<file path="src/rtl/diad_trace_tx_pkg.sv">
// diad_trace_tx_pkg: shared constants and types for the diad trace transmitter.
//   - frame sync bytes (normal and "records were lost before this one")
//   - FSM state encoding for the byte serialiser
//   - field_bytes(): number of stream bytes needed to carry a field of N bits
package diad_trace_tx_pkg;

    localparam logic [7:0] TRACE_SYNC_OK   = 8'hA5;
    localparam logic [7:0] TRACE_SYNC_LOSS = 8'h5A;

    typedef enum logic [2:0] {
        ST_IDLE  = 3'd0,
        ST_SYNC  = 3'd1,
        ST_TICK  = 3'd2,
        ST_PC    = 3'd3,
        ST_INSTR = 3'd4
    } trace_state_e;

    // Bytes needed to carry a field, rounding partial bytes up (zero-padded).
    function automatic int unsigned field_bytes(input int unsigned width_bits);
        return (width_bits + 32'd7) / 32'd8;
    endfunction

endpackage

</file>
<file path="src/rtl/diad_trace_tx_if.sv">
// diad_trace_tx_if: valid/ready byte stream carrying trace frames off the core.
//   ow_tx_data   : stream byte
//   ow_tx_valid  : ow_tx_data is valid
//   iw_tx_ready  : sink accepts the byte (transfer when valid & ready)
// master = transmitter side, slave = sink side.
interface diad_trace_tx_if;

    logic [7:0] ow_tx_data;
    logic       ow_tx_valid;
    logic       iw_tx_ready;

    modport master (
        output ow_tx_data,
        output ow_tx_valid,
        input  iw_tx_ready
    );

    modport slave (
        input  ow_tx_data,
        input  ow_tx_valid,
        output iw_tx_ready
    );

endinterface

</file>
<file path="src/rtl/diad_trace_tx_fifo.sv">
// diad_trace_tx_fifo: synchronous record FIFO for the trace transmitter.
//   clk       : clock
//   rst_n     : synchronous reset, active-low (empties the FIFO)
//   push      : write push_data (ignored when full unless popping this cycle)
//   push_data : record to store
//   pop       : consume the head entry (ignored when empty)
//   rd_data   : head entry, read straight out of the storage flops
//   full      : DEPTH entries held
//   empty     : no entries held
// A pop in the same cycle as a push while full frees the slot first, so the
// push is accepted.
module diad_trace_tx_fifo #(
    parameter int WIDTH = 64,
    parameter int DEPTH = 8
) (
    input  logic             clk,
    input  logic             rst_n,
    input  logic             push,
    input  logic [WIDTH-1:0] push_data,
    input  logic             pop,
    output logic [WIDTH-1:0] rd_data,
    output logic             full,
    output logic             empty
);

    localparam int PTR_W = (DEPTH > 1) ? $clog2(DEPTH) : 1;
    localparam logic [PTR_W:0] DEPTH_C = (PTR_W + 1)'(DEPTH);

    logic [WIDTH-1:0] mem_q [DEPTH];
    logic [PTR_W-1:0] wr_ptr_q, wr_ptr_d;
    logic [PTR_W-1:0] rd_ptr_q, rd_ptr_d;
    logic [PTR_W:0]   count_q, count_d;
    logic             do_push;
    logic             do_pop;

    assign full    = (count_q == DEPTH_C);
    assign empty   = (count_q == {(PTR_W + 1){1'b0}});
    assign rd_data = mem_q[rd_ptr_q];
    assign do_pop  = pop & ~empty;
    assign do_push = push & (~full | do_pop);

    // Next pointer and occupancy values; pointers wrap naturally (DEPTH is 2^n).
    always_comb begin
        wr_ptr_d = wr_ptr_q;
        rd_ptr_d = rd_ptr_q;
        count_d  = count_q;
        if (do_push) begin
            wr_ptr_d = wr_ptr_q + PTR_W'(1);
        end else begin
            wr_ptr_d = wr_ptr_q;
        end
        if (do_pop) begin
            rd_ptr_d = rd_ptr_q + PTR_W'(1);
        end else begin
            rd_ptr_d = rd_ptr_q;
        end
        case ({do_push, do_pop})
            2'b10:   count_d = count_q + (PTR_W + 1)'(1);
            2'b01:   count_d = count_q - (PTR_W + 1)'(1);
            default: count_d = count_q;
        endcase
    end

    // Pointer and occupancy registers.
    always_ff @(posedge clk) begin
        if (!rst_n) begin
            wr_ptr_q <= {PTR_W{1'b0}};
            rd_ptr_q <= {PTR_W{1'b0}};
            count_q  <= {(PTR_W + 1){1'b0}};
        end else begin
            wr_ptr_q <= wr_ptr_d;
            rd_ptr_q <= rd_ptr_d;
            count_q  <= count_d;
        end
    end

    // Storage array; contents need no reset because the pointers define validity.
    always_ff @(posedge clk) begin
        if (do_push) begin
            mem_q[wr_ptr_q] <= push_data;
        end
    end

endmodule

</file>
<file path="src/rtl/diad_trace_tx.sv">
// diad_trace_tx: debug trace transmitter for the diad core.
// Captures {tick, WB pc, WB instr} on every retirement while tracing is
// enabled, queues records in a small FIFO and serialises each as a frame
//   SYNC | TICK (LSB first) | PC (LSB first) | INSTR (LSB first)
// on a valid/ready byte stream. SYNC is 8'h5A instead of 8'hA5 when records
// were dropped (FIFO full) before this one was dequeued.
// Ports:
//   iw_clk        : core clock
//   iw_rst        : synchronous reset, active-low
//   iw_trace_en   : capture enable (queued records still drain when low)
//   iw_wb_valid   : WB retires an instruction this cycle
//   iw_wb_pc      : WB PC
//   iw_wb_instr   : WB instruction
//   tx            : byte stream (master side)
//   ow_drop_cnt   : saturating count of dropped records
//   ow_busy       : FIFO non-empty or a frame in flight
module diad_trace_tx
    import diad_trace_tx_pkg::*;
#(
    parameter int ADDR_W  = 24,
    parameter int INSTR_W = 24,
    parameter int TICK_W  = 16,
    parameter int DEPTH   = 8
) (
    input  logic               iw_clk,
    input  logic               iw_rst,
    input  logic               iw_trace_en,
    input  logic               iw_wb_valid,
    input  logic [ADDR_W-1:0]  iw_wb_pc,
    input  logic [INSTR_W-1:0] iw_wb_instr,
    diad_trace_tx_if.master    tx,
    output logic [7:0]         ow_drop_cnt,
    output logic               ow_busy
);

    localparam int TICK_B  = TICK_W / 8;
    localparam int PC_B    = int'(field_bytes(ADDR_W));
    localparam int INSTR_B = int'(field_bytes(INSTR_W));
    localparam int REC_W   = TICK_W + ADDR_W + INSTR_W;
    localparam int SH_W    = 8 * (TICK_B + PC_B + INSTR_B);

    localparam logic [7:0] TICK_LAST  = 8'(TICK_B - 1);
    localparam logic [7:0] PC_LAST    = 8'(PC_B - 1);
    localparam logic [7:0] INSTR_LAST = 8'(INSTR_B - 1);

    trace_state_e     state_q, state_d;
    logic [7:0]       cnt_q, cnt_d;
    logic [SH_W-1:0]  shift_q, shift_d;
    logic [7:0]       tx_data_q, tx_data_d;
    logic             tx_valid_q, tx_valid_d;
    logic [TICK_W-1:0] tick_q, tick_d;
    logic [7:0]       drop_cnt_q, drop_cnt_d;
    logic             loss_q, loss_d;

    logic             capture;
    logic             drop;
    logic             accept;
    logic             frame_end;
    logic             fifo_pop;
    logic             fifo_full;
    logic             fifo_empty;
    logic [REC_W-1:0] fifo_rd;
    logic [SH_W-1:0]  payload;

    assign capture   = iw_trace_en & iw_wb_valid;
    // A pop this cycle frees a slot, so only a full FIFO without a pop drops.
    assign drop      = capture & fifo_full & ~fifo_pop;
    assign accept    = tx_valid_q & tx.iw_tx_ready;
    assign frame_end = accept & (state_q == ST_INSTR) & (cnt_q == INSTR_LAST);

    // Frame payload laid out so the first byte to send sits in the low byte.
    assign payload = {(8 * INSTR_B)'(fifo_rd[TICK_W + ADDR_W +: INSTR_W]),
                      (8 * PC_B)'(fifo_rd[TICK_W +: ADDR_W]),
                      fifo_rd[TICK_W-1:0]};

    diad_trace_tx_fifo #(
        .WIDTH (REC_W),
        .DEPTH (DEPTH)
    ) u_fifo (
        .clk       (iw_clk),
        .rst_n     (iw_rst),
        .push      (capture),
        .push_data ({iw_wb_instr, iw_wb_pc, tick_q}),
        .pop       (fifo_pop),
        .rd_data   (fifo_rd),
        .full      (fifo_full),
        .empty     (fifo_empty)
    );

    // Serialiser next state: load a record when idle or as the previous frame
    // ends (no gap), otherwise advance one byte per accepted transfer.
    always_comb begin
        state_d    = state_q;
        cnt_d      = cnt_q;
        shift_d    = shift_q;
        tx_data_d  = tx_data_q;
        tx_valid_d = tx_valid_q;
        fifo_pop   = 1'b0;
        if (((state_q == ST_IDLE) | frame_end) & ~fifo_empty) begin
            fifo_pop   = 1'b1;
            state_d    = ST_SYNC;
            cnt_d      = 8'd0;
            shift_d    = payload;
            tx_data_d  = loss_q ? TRACE_SYNC_LOSS : TRACE_SYNC_OK;
            tx_valid_d = 1'b1;
        end else if (frame_end) begin
            state_d    = ST_IDLE;
            cnt_d      = 8'd0;
            tx_data_d  = 8'h00;
            tx_valid_d = 1'b0;
        end else if (accept) begin
            tx_data_d = shift_q[7:0];
            shift_d   = shift_q >> 4'd8;
            case (state_q)
                ST_SYNC: begin
                    state_d = ST_TICK;
                    cnt_d   = 8'd0;
                end
                ST_TICK: begin
                    if (cnt_q == TICK_LAST) begin
                        state_d = ST_PC;
                        cnt_d   = 8'd0;
                    end else begin
                        cnt_d = cnt_q + 8'd1;
                    end
                end
                ST_PC: begin
                    if (cnt_q == PC_LAST) begin
                        state_d = ST_INSTR;
                        cnt_d   = 8'd0;
                    end else begin
                        cnt_d = cnt_q + 8'd1;
                    end
                end
                ST_INSTR: begin
                    cnt_d = cnt_q + 8'd1;
                end
                default: begin
                    state_d    = ST_IDLE;
                    cnt_d      = 8'd0;
                    tx_data_d  = 8'h00;
                    tx_valid_d = 1'b0;
                end
            endcase
        end else begin
            state_d = state_q;
        end
    end

    // Tick, drop counter and loss flag next values.
    always_comb begin
        tick_d     = tick_q + TICK_W'(1);
        drop_cnt_d = drop_cnt_q;
        loss_d     = loss_q;
        if (drop) begin
            loss_d = 1'b1;
            if (drop_cnt_q != 8'hFF) begin
                drop_cnt_d = drop_cnt_q + 8'd1;
            end else begin
                drop_cnt_d = drop_cnt_q;
            end
        end else if (fifo_pop) begin
            loss_d = 1'b0;
        end else begin
            loss_d = loss_q;
        end
    end

    // Serialiser and status registers; reset abandons any frame in flight.
    always_ff @(posedge iw_clk) begin
        if (!iw_rst) begin
            state_q    <= ST_IDLE;
            cnt_q      <= 8'd0;
            shift_q    <= {SH_W{1'b0}};
            tx_data_q  <= 8'h00;
            tx_valid_q <= 1'b0;
            tick_q     <= {TICK_W{1'b0}};
            drop_cnt_q <= 8'd0;
            loss_q     <= 1'b0;
        end else begin
            state_q    <= state_d;
            cnt_q      <= cnt_d;
            shift_q    <= shift_d;
            tx_data_q  <= tx_data_d;
            tx_valid_q <= tx_valid_d;
            tick_q     <= tick_d;
            drop_cnt_q <= drop_cnt_d;
            loss_q     <= loss_d;
        end
    end

    assign tx.ow_tx_data  = tx_data_q;
    assign tx.ow_tx_valid = tx_valid_q;
    assign ow_drop_cnt    = drop_cnt_q;
    assign ow_busy        = ~fifo_empty | (state_q != ST_IDLE);

endmodule
</file>
<file path="src/flat_wrapper.sv">
// flat-port wrapper written by rule: the top's interface ports become plain ports
module diad_trace_tx_flat import diad_trace_tx_pkg::*;
#(
    parameter int ADDR_W  = 24,
    parameter int INSTR_W = 24,
    parameter int TICK_W  = 16,
    parameter int DEPTH   = 8
)
  (iw_clk, iw_rst, iw_trace_en, iw_wb_valid, iw_wb_pc, iw_wb_instr, ow_drop_cnt, ow_busy, tx_ow_tx_data, tx_ow_tx_valid, tx_iw_tx_ready);
  diad_trace_tx_if tx_i ();
  input  logic iw_clk;
  input  logic iw_rst;
  input  logic iw_trace_en;
  input  logic iw_wb_valid;
  input  logic [ADDR_W-1:0] iw_wb_pc;
  input  logic [INSTR_W-1:0] iw_wb_instr;
  output logic [7:0] ow_drop_cnt;
  output logic ow_busy;
  output wire logic [$bits(tx_i.ow_tx_data)-1:0] tx_ow_tx_data;
  output wire logic [$bits(tx_i.ow_tx_valid)-1:0] tx_ow_tx_valid;
  input wire logic [$bits(tx_i.iw_tx_ready)-1:0] tx_iw_tx_ready;
  assign tx_ow_tx_data = tx_i.ow_tx_data;
  assign tx_ow_tx_valid = tx_i.ow_tx_valid;
  assign tx_i.iw_tx_ready = tx_iw_tx_ready;
  diad_trace_tx #(.ADDR_W(ADDR_W), .INSTR_W(INSTR_W), .TICK_W(TICK_W), .DEPTH(DEPTH)) u_core (.iw_clk(iw_clk), .iw_rst(iw_rst), .iw_trace_en(iw_trace_en), .iw_wb_valid(iw_wb_valid), .iw_wb_pc(iw_wb_pc), .iw_wb_instr(iw_wb_instr), .tx(tx_i), .ow_drop_cnt(ow_drop_cnt), .ow_busy(ow_busy));
endmodule
</file>
<file path="config.mk">
export PLATFORM = ihp-sg13g2
export DESIGN_NAME = diad_trace_tx_flat
export DESIGN_NICKNAME = d
export VERILOG_FILES = /design/src/rtl/diad_trace_tx_pkg.sv /design/src/rtl/diad_trace_tx_if.sv /design/src/rtl/diad_trace_tx_fifo.sv /design/src/rtl/diad_trace_tx.sv /design/src/flat_wrapper.sv
export SDC_FILE = /design/constraint.sdc
export NUM_CORES = 1
export LEC_CHECK = 0
export BUFFER_PORTS_ARGS = -buffer_cell sg13g2_buf_2
export CAP_MARGIN = 20
export CORE_MARGIN = 25
export CORE_UTILIZATION = 55
export CTS_CLUSTER_SIZE = 8
export DETAILED_ROUTE_END_ITERATION = 8
export PLACE_DENSITY = 0.8
export SYNTH_ARGS = -nofsm -noshare
export SYNTH_HDL_FRONTEND = slang
export SYNTH_SLANG_ARGS = --single-unit
export TNS_END_PERCENT = 30
</file>
<file path="constraint.sdc">
create_clock -name iw_clk -period 2.2 [get_ports iw_clk]
set_input_delay 0.22 -clock iw_clk [delete_from_list [all_inputs] [get_ports iw_clk]]
set_output_delay 0.22 -clock iw_clk [all_outputs]
set_load 0.01 [all_outputs]
</file>
==> results of run 1 <==
power by group through the flow:
stage,Combinational (mW),Sequential [mW],Clock (mW)
finish,6.68,19.4,9.80
CTS,6.68,19.5,9.89
global placement,6.46,19.5,0
floorplan,5.47,19.2,0
global route,7.23,19.6,10.3
detailed placement,6.62,19.6,0
metrics by stage:
stage          utilization  cells
6_report            0.6374   2951
5_1_grt             0.6374   2951
4_1_cts             0.6372   2950
3_5_place_dp        0.5922   2852
3_3_place_gp        0.5922   2852
2_1_floorplan            -   2768
final cells by class:
class,instances,area share
clock buffer,98,0.07059
inverter,13,0.001124
multi-input combinational,1241,0.3153
sequential,634,0.4932
tie,634,0.07307
timing repair buffer,331,0.04673
logic make-up after synthesis:
| family | after synthesis | share of synthesized area |
|---|---|---|
| compound gates | 223 | 0.03841 |
| mux | 653 | 0.2627 |
| simple gates | 334 | 0.05278 |
| xor+xnor | 31 | 0.008207 |
| flops | 634 | 0.5665 |
| buf+inv | 259 | 0.07131 |
| other cells | 1 | 0.0001324 |
flip-flops by register name, indices dropped and copies added (netlist names), named ones only:
| name | cells |
|---|---|
| u_core.u_fifo.rd_ptr_q | 3 |
| u_core.tx.ow_tx_valid | 1 |
| u_core.tx.ow_tx_data | 8 |
| u_core.u_fifo.wr_ptr_q | 3 |
| u_core.tick_q | 16 |
| u_core.state_q | 3 |
| u_core.u_fifo.count_q | 4 |
| u_core.ow_drop_cnt | 8 |
| u_core.cnt_q | 8 |
| u_core.shift_q | 64 |
| u_core.loss_q | 1 |
| u_core.u_fifo.mem_q | 512 |
cells in the final DEF, fill, tap and decap left out, drive strengths merged:
cell type	count
a21o	3
a21oi	131
a221oi	10
a22oi	10
and2	12
and3	4
and4	4
buf	429
dfrbpq	634
inv	13
mux2	525
mux4	128
nand2	22
nand2b	6
nand3	68
nand4	8
nor2	123
nor2b	60
nor3	13
nor4	8
o21ai	69
or2	4
or3	2
tiehi	634
xnor2	16
xor2	15
synthesized netlist by cell type, types with 15 or more instances:
| cell | count | share of area |
|---|---|---|
| xnor2_1 | 16 | 0.0042 |
| dfrbpq_1 | 634 | 0.57 |
| buf_16 | 42 | 0.035 |
| buf_1 | 130 | 0.017 |
| mux2_1 | 525 | 0.17 |
| nand3_1 | 68 | 0.011 |
| buf_4 | 16 | 0.0042 |
| mux4_1 | 128 | 0.089 |
| nand2_1 | 22 | 0.0029 |
| a21oi_1 | 131 | 0.022 |
| xor2_1 | 15 | 0.0040 |
| o21ai_1 | 69 | 0.011 |
| buf_2 | 42 | 0.0069 |
| buf_8 | 16 | 0.0069 |
| nor2_1 | 123 | 0.016 |
| nor2b_1 | 59 | 0.0098 |
what timing repair did:
| action | in CTS | in global routing |
|---|---|---|
| hold endpoints to repair | 0 | 0 |
| setup endpoints to repair | 0 | 3 |
| setup buffers | 0 | 1 |
routing by layer:
metal	GRT usage	share of wire
Metal5	0	0.00029
Metal4	0.0009166	0.019
Metal3	0.1372	0.42
Metal2	0.2225	0.56
worst max-delay path: stages, from the launching register on:
cell and delay [ps]:
dfrbpq_1 240, nor4_2 260, nand4_1 160, o21ai_1 130
a21o_1 290, buf_1 250, buf_1 170, buf_1 160
nand3_1 120, o21ai_1 60
worst max-delay path by stage:
stage | endpoint | slack (ps)
floorplan | u_core.u_fifo.mem_q[0][10] | 620
global placement | u_core.u_fifo.mem_q[0][60] | 200
detailed placement | u_core.u_fifo.mem_q[0][58] | 150
CTS | u_core.u_fifo.mem_q[0][58] | 120
global route | u_core.shift_q[39] | 70
finish | u_core.shift_q[41] | 220
==> metrics.md, run 1 <==
| Metric | Value |
|---|---|
| Avg Inst Size Synth | `about 26 µm²` |
| Part of the power in combinational logic | `0.186` |
| Startpoint Class | `flip-flop` |
| CP Max Fanout | `8` |
| Net total in the final layout | `~3000` |
| Crit path launch | `u_core.u_fifo.count_q[3]` |
| Post-place setup slack | `150.2 ps` |
| Antenna-violating nets left | `0` |
| Layout cell share with drive strength beyond 1 | `0.08777` |
| Io pins | `71` |
| Final Cell Area | `between 60000 and 70000 µm²` |
| CTS Buffer Depth | `3` |
| Origin of the critical flop-to-flop path | `u_core.u_fifo.count_q[3]` |
| Total Power | `35.93 mW` |
| Failing checks | `fanout limit` |
| GRT Total Usage | `0.08806` |
| Tcrit/Tclk final | `0.8988` |
| Worst reg2reg path endpoint | `u_core.shift_q[41]` |
| Max-fanout violation count | `1` |
| Total CTS buffers | `97` |
| Reg power frac | `0.541` |
| Switch share | `0.1992` |
| Setup Total Neg Slack | `0 ps` |
| Critical Path RT | `2400 ps` |
| R2R Setup Slk | `220 ps` |
| Post-synth top flop | `dfrbpq_1` |
| HPWL after DPL | `around 67000 µm` |
| Die height | `365.7 µm` |
| Clk pin slew, worst setup/hold paths | `20 ps` |
| Worst Hold Launch | `iw_rst` |
| Outcome | `finished with violations` |
| Unrepaired setup endpoints after global routing | `false` |
| WS Path Type | `flip-flop to flip-flop` |
| Leak | `about 2700 nW` |
| Sink Count | `about 630` |
| Largest net degree at the start of global routing | `17` |
| Fillers | `4349` |
| MaxCap Viol Count | `0` |
| Vias in the first global route | `19260` |
| Post-CTS Hold Fix Bufs | `0` |
| Yosys warning count | `1` |
| Via-per-instance ratio | `6.067` |
| Area growth from synthesis to layout | `14.85%` |
| Multi-input gate area | `19850 µm²` |
| Clk pwr share | `0.273` |
| Register Area | `around 31000 µm²` |
| Via count | `17910` |
| Drt wl/cell | `30.68 µm` |
| Final weighted congestion in routability-driven placement | `0.4664` |
| P_sw | `roughly 7 mW` |
| Min-Delay Path Class | `input pin to flip-flop` |
| Post-CTS resize count | `0` |
| Worst reg-to-reg path cell count | `9` |
| DR WL Metal4 | `1716 µm` |
| # diodes | `0` |
| DRC errors left | `0` |
| Metal3 routed WL | `38300 µm` |
| Routed WL | `90520 µm` |
| Total gr overflow | `0` |
| Worst Hold End | `u_core.state_q[0]` |
| Crit path DAT | `2180 ps` |
| Sequential area share after synthesis | `0.5665` |
| Crit end category | `flip-flop` |
| Skew-Pair Late Insertion Delay | `340 ps` |
| Die width | `365.7 µm` |
| P_int | `28.77 mW` |
| Pins Over Slew Limit | `0` |
| CORE AREA | `~99000 µm²` |
| Router iterations before antenna repair | `5` |
| Post-synthesis instance total | `about 2100` |
| Synth Cell Area | `between 50000 and 60000 µm²` |
| First-pass GRT wire length | `139500 µm` |
| FMAX | `505.7 MHz` |
| Initial drt markers | `808` |
| # rows | `83` |
| Clk_skew | `approximately 15 ps` |
| Synth unique cells | `33` |
| Number of tapcells | `0` |
| Tmin final | `roughly 2000 ps` |
| Worst-margin pin slew | `424.7 ps` |
| Peak supply drop | `11.96 mV` |
| Htree depth | `4` |
| CTS tree | `built` |
| Pwr Density | `570.5 nW/µm²` |
| Fin worst setup slack | `222.5 ps` |
| Initial antenna violation count | `0` |
| Final Hold Fails | `0` |
| Die Footprint | `133800 µm²` |
| Setup violators final | `0` |
| Synthesis-stage register bit count | `634` |
| Hold path cells | `2` |
| Hold_ws | `130.4 ps` |
| Count of input and output buffers | `70` |
| CTS Root Cell | `buf_16` |
| Post-place instance area | `approximately 59000 µm²` |
| Rel. slew slack | `0.8306` |
| Metal2 wire length | `50480 µm` |
| Initial core utilization | `0.5550` |
No activity file was read; power rests on OpenSTA's default activity.
==> run 2: changes to the inputs <==
- CAP_MARGIN: 20 -> not set
- clock period: 2.2 -> 2.18 ns (I/O delays scaled with it)
==> run 2 against run 1 <==
The flow still finishes with violations (fanout limit). Die area unchanged. Via count down 0.15%. Count of clock-buffer cells in the layout unchanged. Clock skew up 27 ps. Final area up 0.38%. Non-clock buffer count down 3. Critical path type unchanged. Highest routed layer is now Metal4.
==> metrics.md, run 2 (synthesis gave the netlist of run 1 again) <==
| Metric | Value |
|---|---|
| Metal3 routed WL | `approximately 38000 µm` |
| Clk_skew | `roughly 42 ps` |
| WS Path Type | `flip-flop to flip-flop` |
| Final weighted congestion in routability-driven placement | `approximately 0.47` |
| First-pass GRT wire length | `140600 µm` |
| Final Hold Fails | `0` |
| Die width | `365.7 µm` |
| DR WL Metal4 | `roughly 1700 µm` |
| CP top delay family | `simple AND/OR/NAND/NOR gates` |
| Placed insts | `2842` |
| Largest register FFs | `just over 500` |
| Worst path max stage delay | `approximately 230 ps` |
| Logic depth of the worst setup path including buffers | `10` |
| MaxCap Viol Count | `0` |
| Vias in the first global route | `~19000` |
| Total gr overflow | `0` |
| Top reg by flops | `u_core.u_fifo.mem_q` |
| Initial antenna violation count | `0` |
| Die Footprint | `about 130000 µm²` |
| CORE AREA | `98790 µm²` |
| End point of the critical path | `u_core.u_fifo.mem_q[6][48]` |
| Worst reg2reg path endpoint | `u_core.u_fifo.mem_q[6][48]` |
| Setup Total Neg Slack | `0 ps` |
| Unrepaired setup endpoints after global routing | `false` |
| Pins Over Slew Limit | `0` |
| Crit path DAT | `2190 ps` |
| Startpoint Class | `flip-flop` |
| Max-fanout violation count | `1` |
| DRC errors left | `0` |
| Clk pin slew, worst setup/hold paths | `20 ps` |
| Router iterations before antenna repair | `5` |
| R2R Setup Slk | `roughly 200 ps` |
| Die height | `365.7 µm` |
| Biggest regs | `u_core.u_fifo.mem_q (512), u_core.shift_q (64), u_core.tick_q (16)` |
| Count of input and output buffers | `70` |
| Finished Layout Cells | `2948` |
| Initial drt markers | `approximately 990` |
| Worst reg-to-reg path cell count | `10` |
| Via-per-instance ratio | `6.064` |
| Largest net degree at the start of global routing | `17` |
| Net total in the final layout | `roughly 3000` |
| CP Max Fanout | `8` |
| Tmin final | `around 2000 ps` |
| CTS Root Cell | `buf_16` |
| Antenna-violating nets left | `0` |
| Rel. slew slack | `0.8419` |
| FMAX | `a little over 500 MHz` |
| Crit path buffers/inverters | `4` |
| Commonest non-fill, non-tap cells in the layout | `dfrbpq_1, tiehi, mux2_1` |
| Sink Count | `634` |
| Metal2 wire length | `51750 µm` |
| # rows | `83` |
| Routed WL | `91300 µm` |
| Drt wl/cell | `a little over 30 µm` |
| Min-Delay Path Class | `input pin to flip-flop` |
| Failing checks | `fanout limit` |
| Total CTS buffers | `97` |
| Layout cell share with drive strength beyond 1 | `0.09227` |
| # diodes | `0` |
| Io pins | `71` |
| Peak supply drop | `8.936 mV` |
| HPWL after DPL | `66750 µm` |
| Via count | `17880` |
| CTS tree | `built` |
| Setup violators final | `0` |
| Number of tapcells | `0` |
| GRT Total Usage | `0.08871` |
| Critical Path RT | `2390 ps` |
| Crit end category | `flip-flop` |
| Final Util | `0.6398` |
| Crit path launch | `u_core.cnt_q[4]` |
| Skew-Pair Late Insertion Delay | `between 300 and 400 ps` |
| Htree depth | `4` |
| Leak | `2700 nW` |
| Worst Hold Launch | `iw_rst` |
| Outcome | `finished with violations` |
| Worst-margin pin slew | `396.5 ps` |
| Tcrit/Tclk final | `0.9097` |
| Origin of the critical flop-to-flop path | `u_core.cnt_q[4]` |
| Initial core utilization | `0.5550` |
| Area growth from synthesis to layout | `15.29%` |
| Pwr Density | `about 580 nW/µm²` |
| Critical Path, Cell by Cell | `nor4_2 -> and3_1 -> a221oi_1 -> buf_8 -> or2_1 -> nor3_2 -> buf_8 -> buf_2 -> buf_2 -> mux2_1` |
| Crit-path slowest cell | `and3_1` |
| CTS Buffer Depth | `3` |
## run 2: cell type report
| cell class | instances | area, µm² |
|---|---|---|
| tie cells | 634 | 4601 |
| flip-flops and latches | 634 | 31060 |
| fillers | 4328 | 35580 |
| repair buffers | 328 | 3181 |
| inverters | 13 | 70.76 |
| clock buffers | 98 | 4445 |
| multi-input cells | 1241 | 19850 |
## run 2: power by group
group,internal (mW),switching (mW)
sequential,18.8,0.854
combinational,3.79,3.03
clock,6.53,3.37
## run 2: layer usage
layer | vias to the layer above | part of all wire | track usage
Metal3 | 260 | 0.41 | 0.1347
Metal4 | 0 | 0.018 | 0.001643
Metal1 | 9292 | - | -
Metal2 | 8326 | 0.57 | 0.2278
Metal5 | - | 0 | 0
## run 2: worst reg2reg max path: stages (launching register included)
cell	delay, ps
dfrbpq_1	220
nor4_2	210
and3_1	230
a221oi_1	130
buf_8	120
or2_1	180
nor3_2	190
buf_8	140
buf_2	100
buf_2	170
mux2_1	190
## run 2: through the flow
| stage | instance area [µm²] | power [mW] | hold WS [ps] | setup slack, ps |
|---|---|---|---|---|
| 4_1_cts | 63070 | 36.40 | 36.56 | 104.4 |
| 3_5_place_dp | 58630 | 26.48 | 281.9 | 12.16 |
| 2_1_floorplan | 59420 | 24.88 | 267.0 | 600.0 |
| 3_3_place_gp | 58620 | 26.21 | 278.7 | 205.0 |
| 6_report | 63210 | 36.35 | 90.33 | 196.9 |
| 5_1_grt | 63210 | 37.53 | 0.6876 | 52.04 |
## run 2: how the worst min path moves through the flow
stage / endpoint / slack [ps] / cells after the start
finish: u_core.state_q[0] / 90 / 2
CTS: u_core.state_q[0] / 40 / 2
detailed placement: u_core.shift_q[31] / 280 / 2
global placement: u_core.shift_q[31] / 280 / 2
global route: u_core.u_fifo.mem_q[5][24] / 0.7 / 2
floorplan: u_core.shift_q[0] / 270 / 2
## run 2: what timing repair did
| item | CTS | global route |
|---|---|---|
| hold buffers | 0 | 7 |
| setup endpoints to repair | 3 | 4 |
| pin swaps | 0 | 1 |
| resized for setup | 1 | 0 |
| endpoints found under the hold margin | 0 | 32 |
| setup buffers | 0 | 1 |
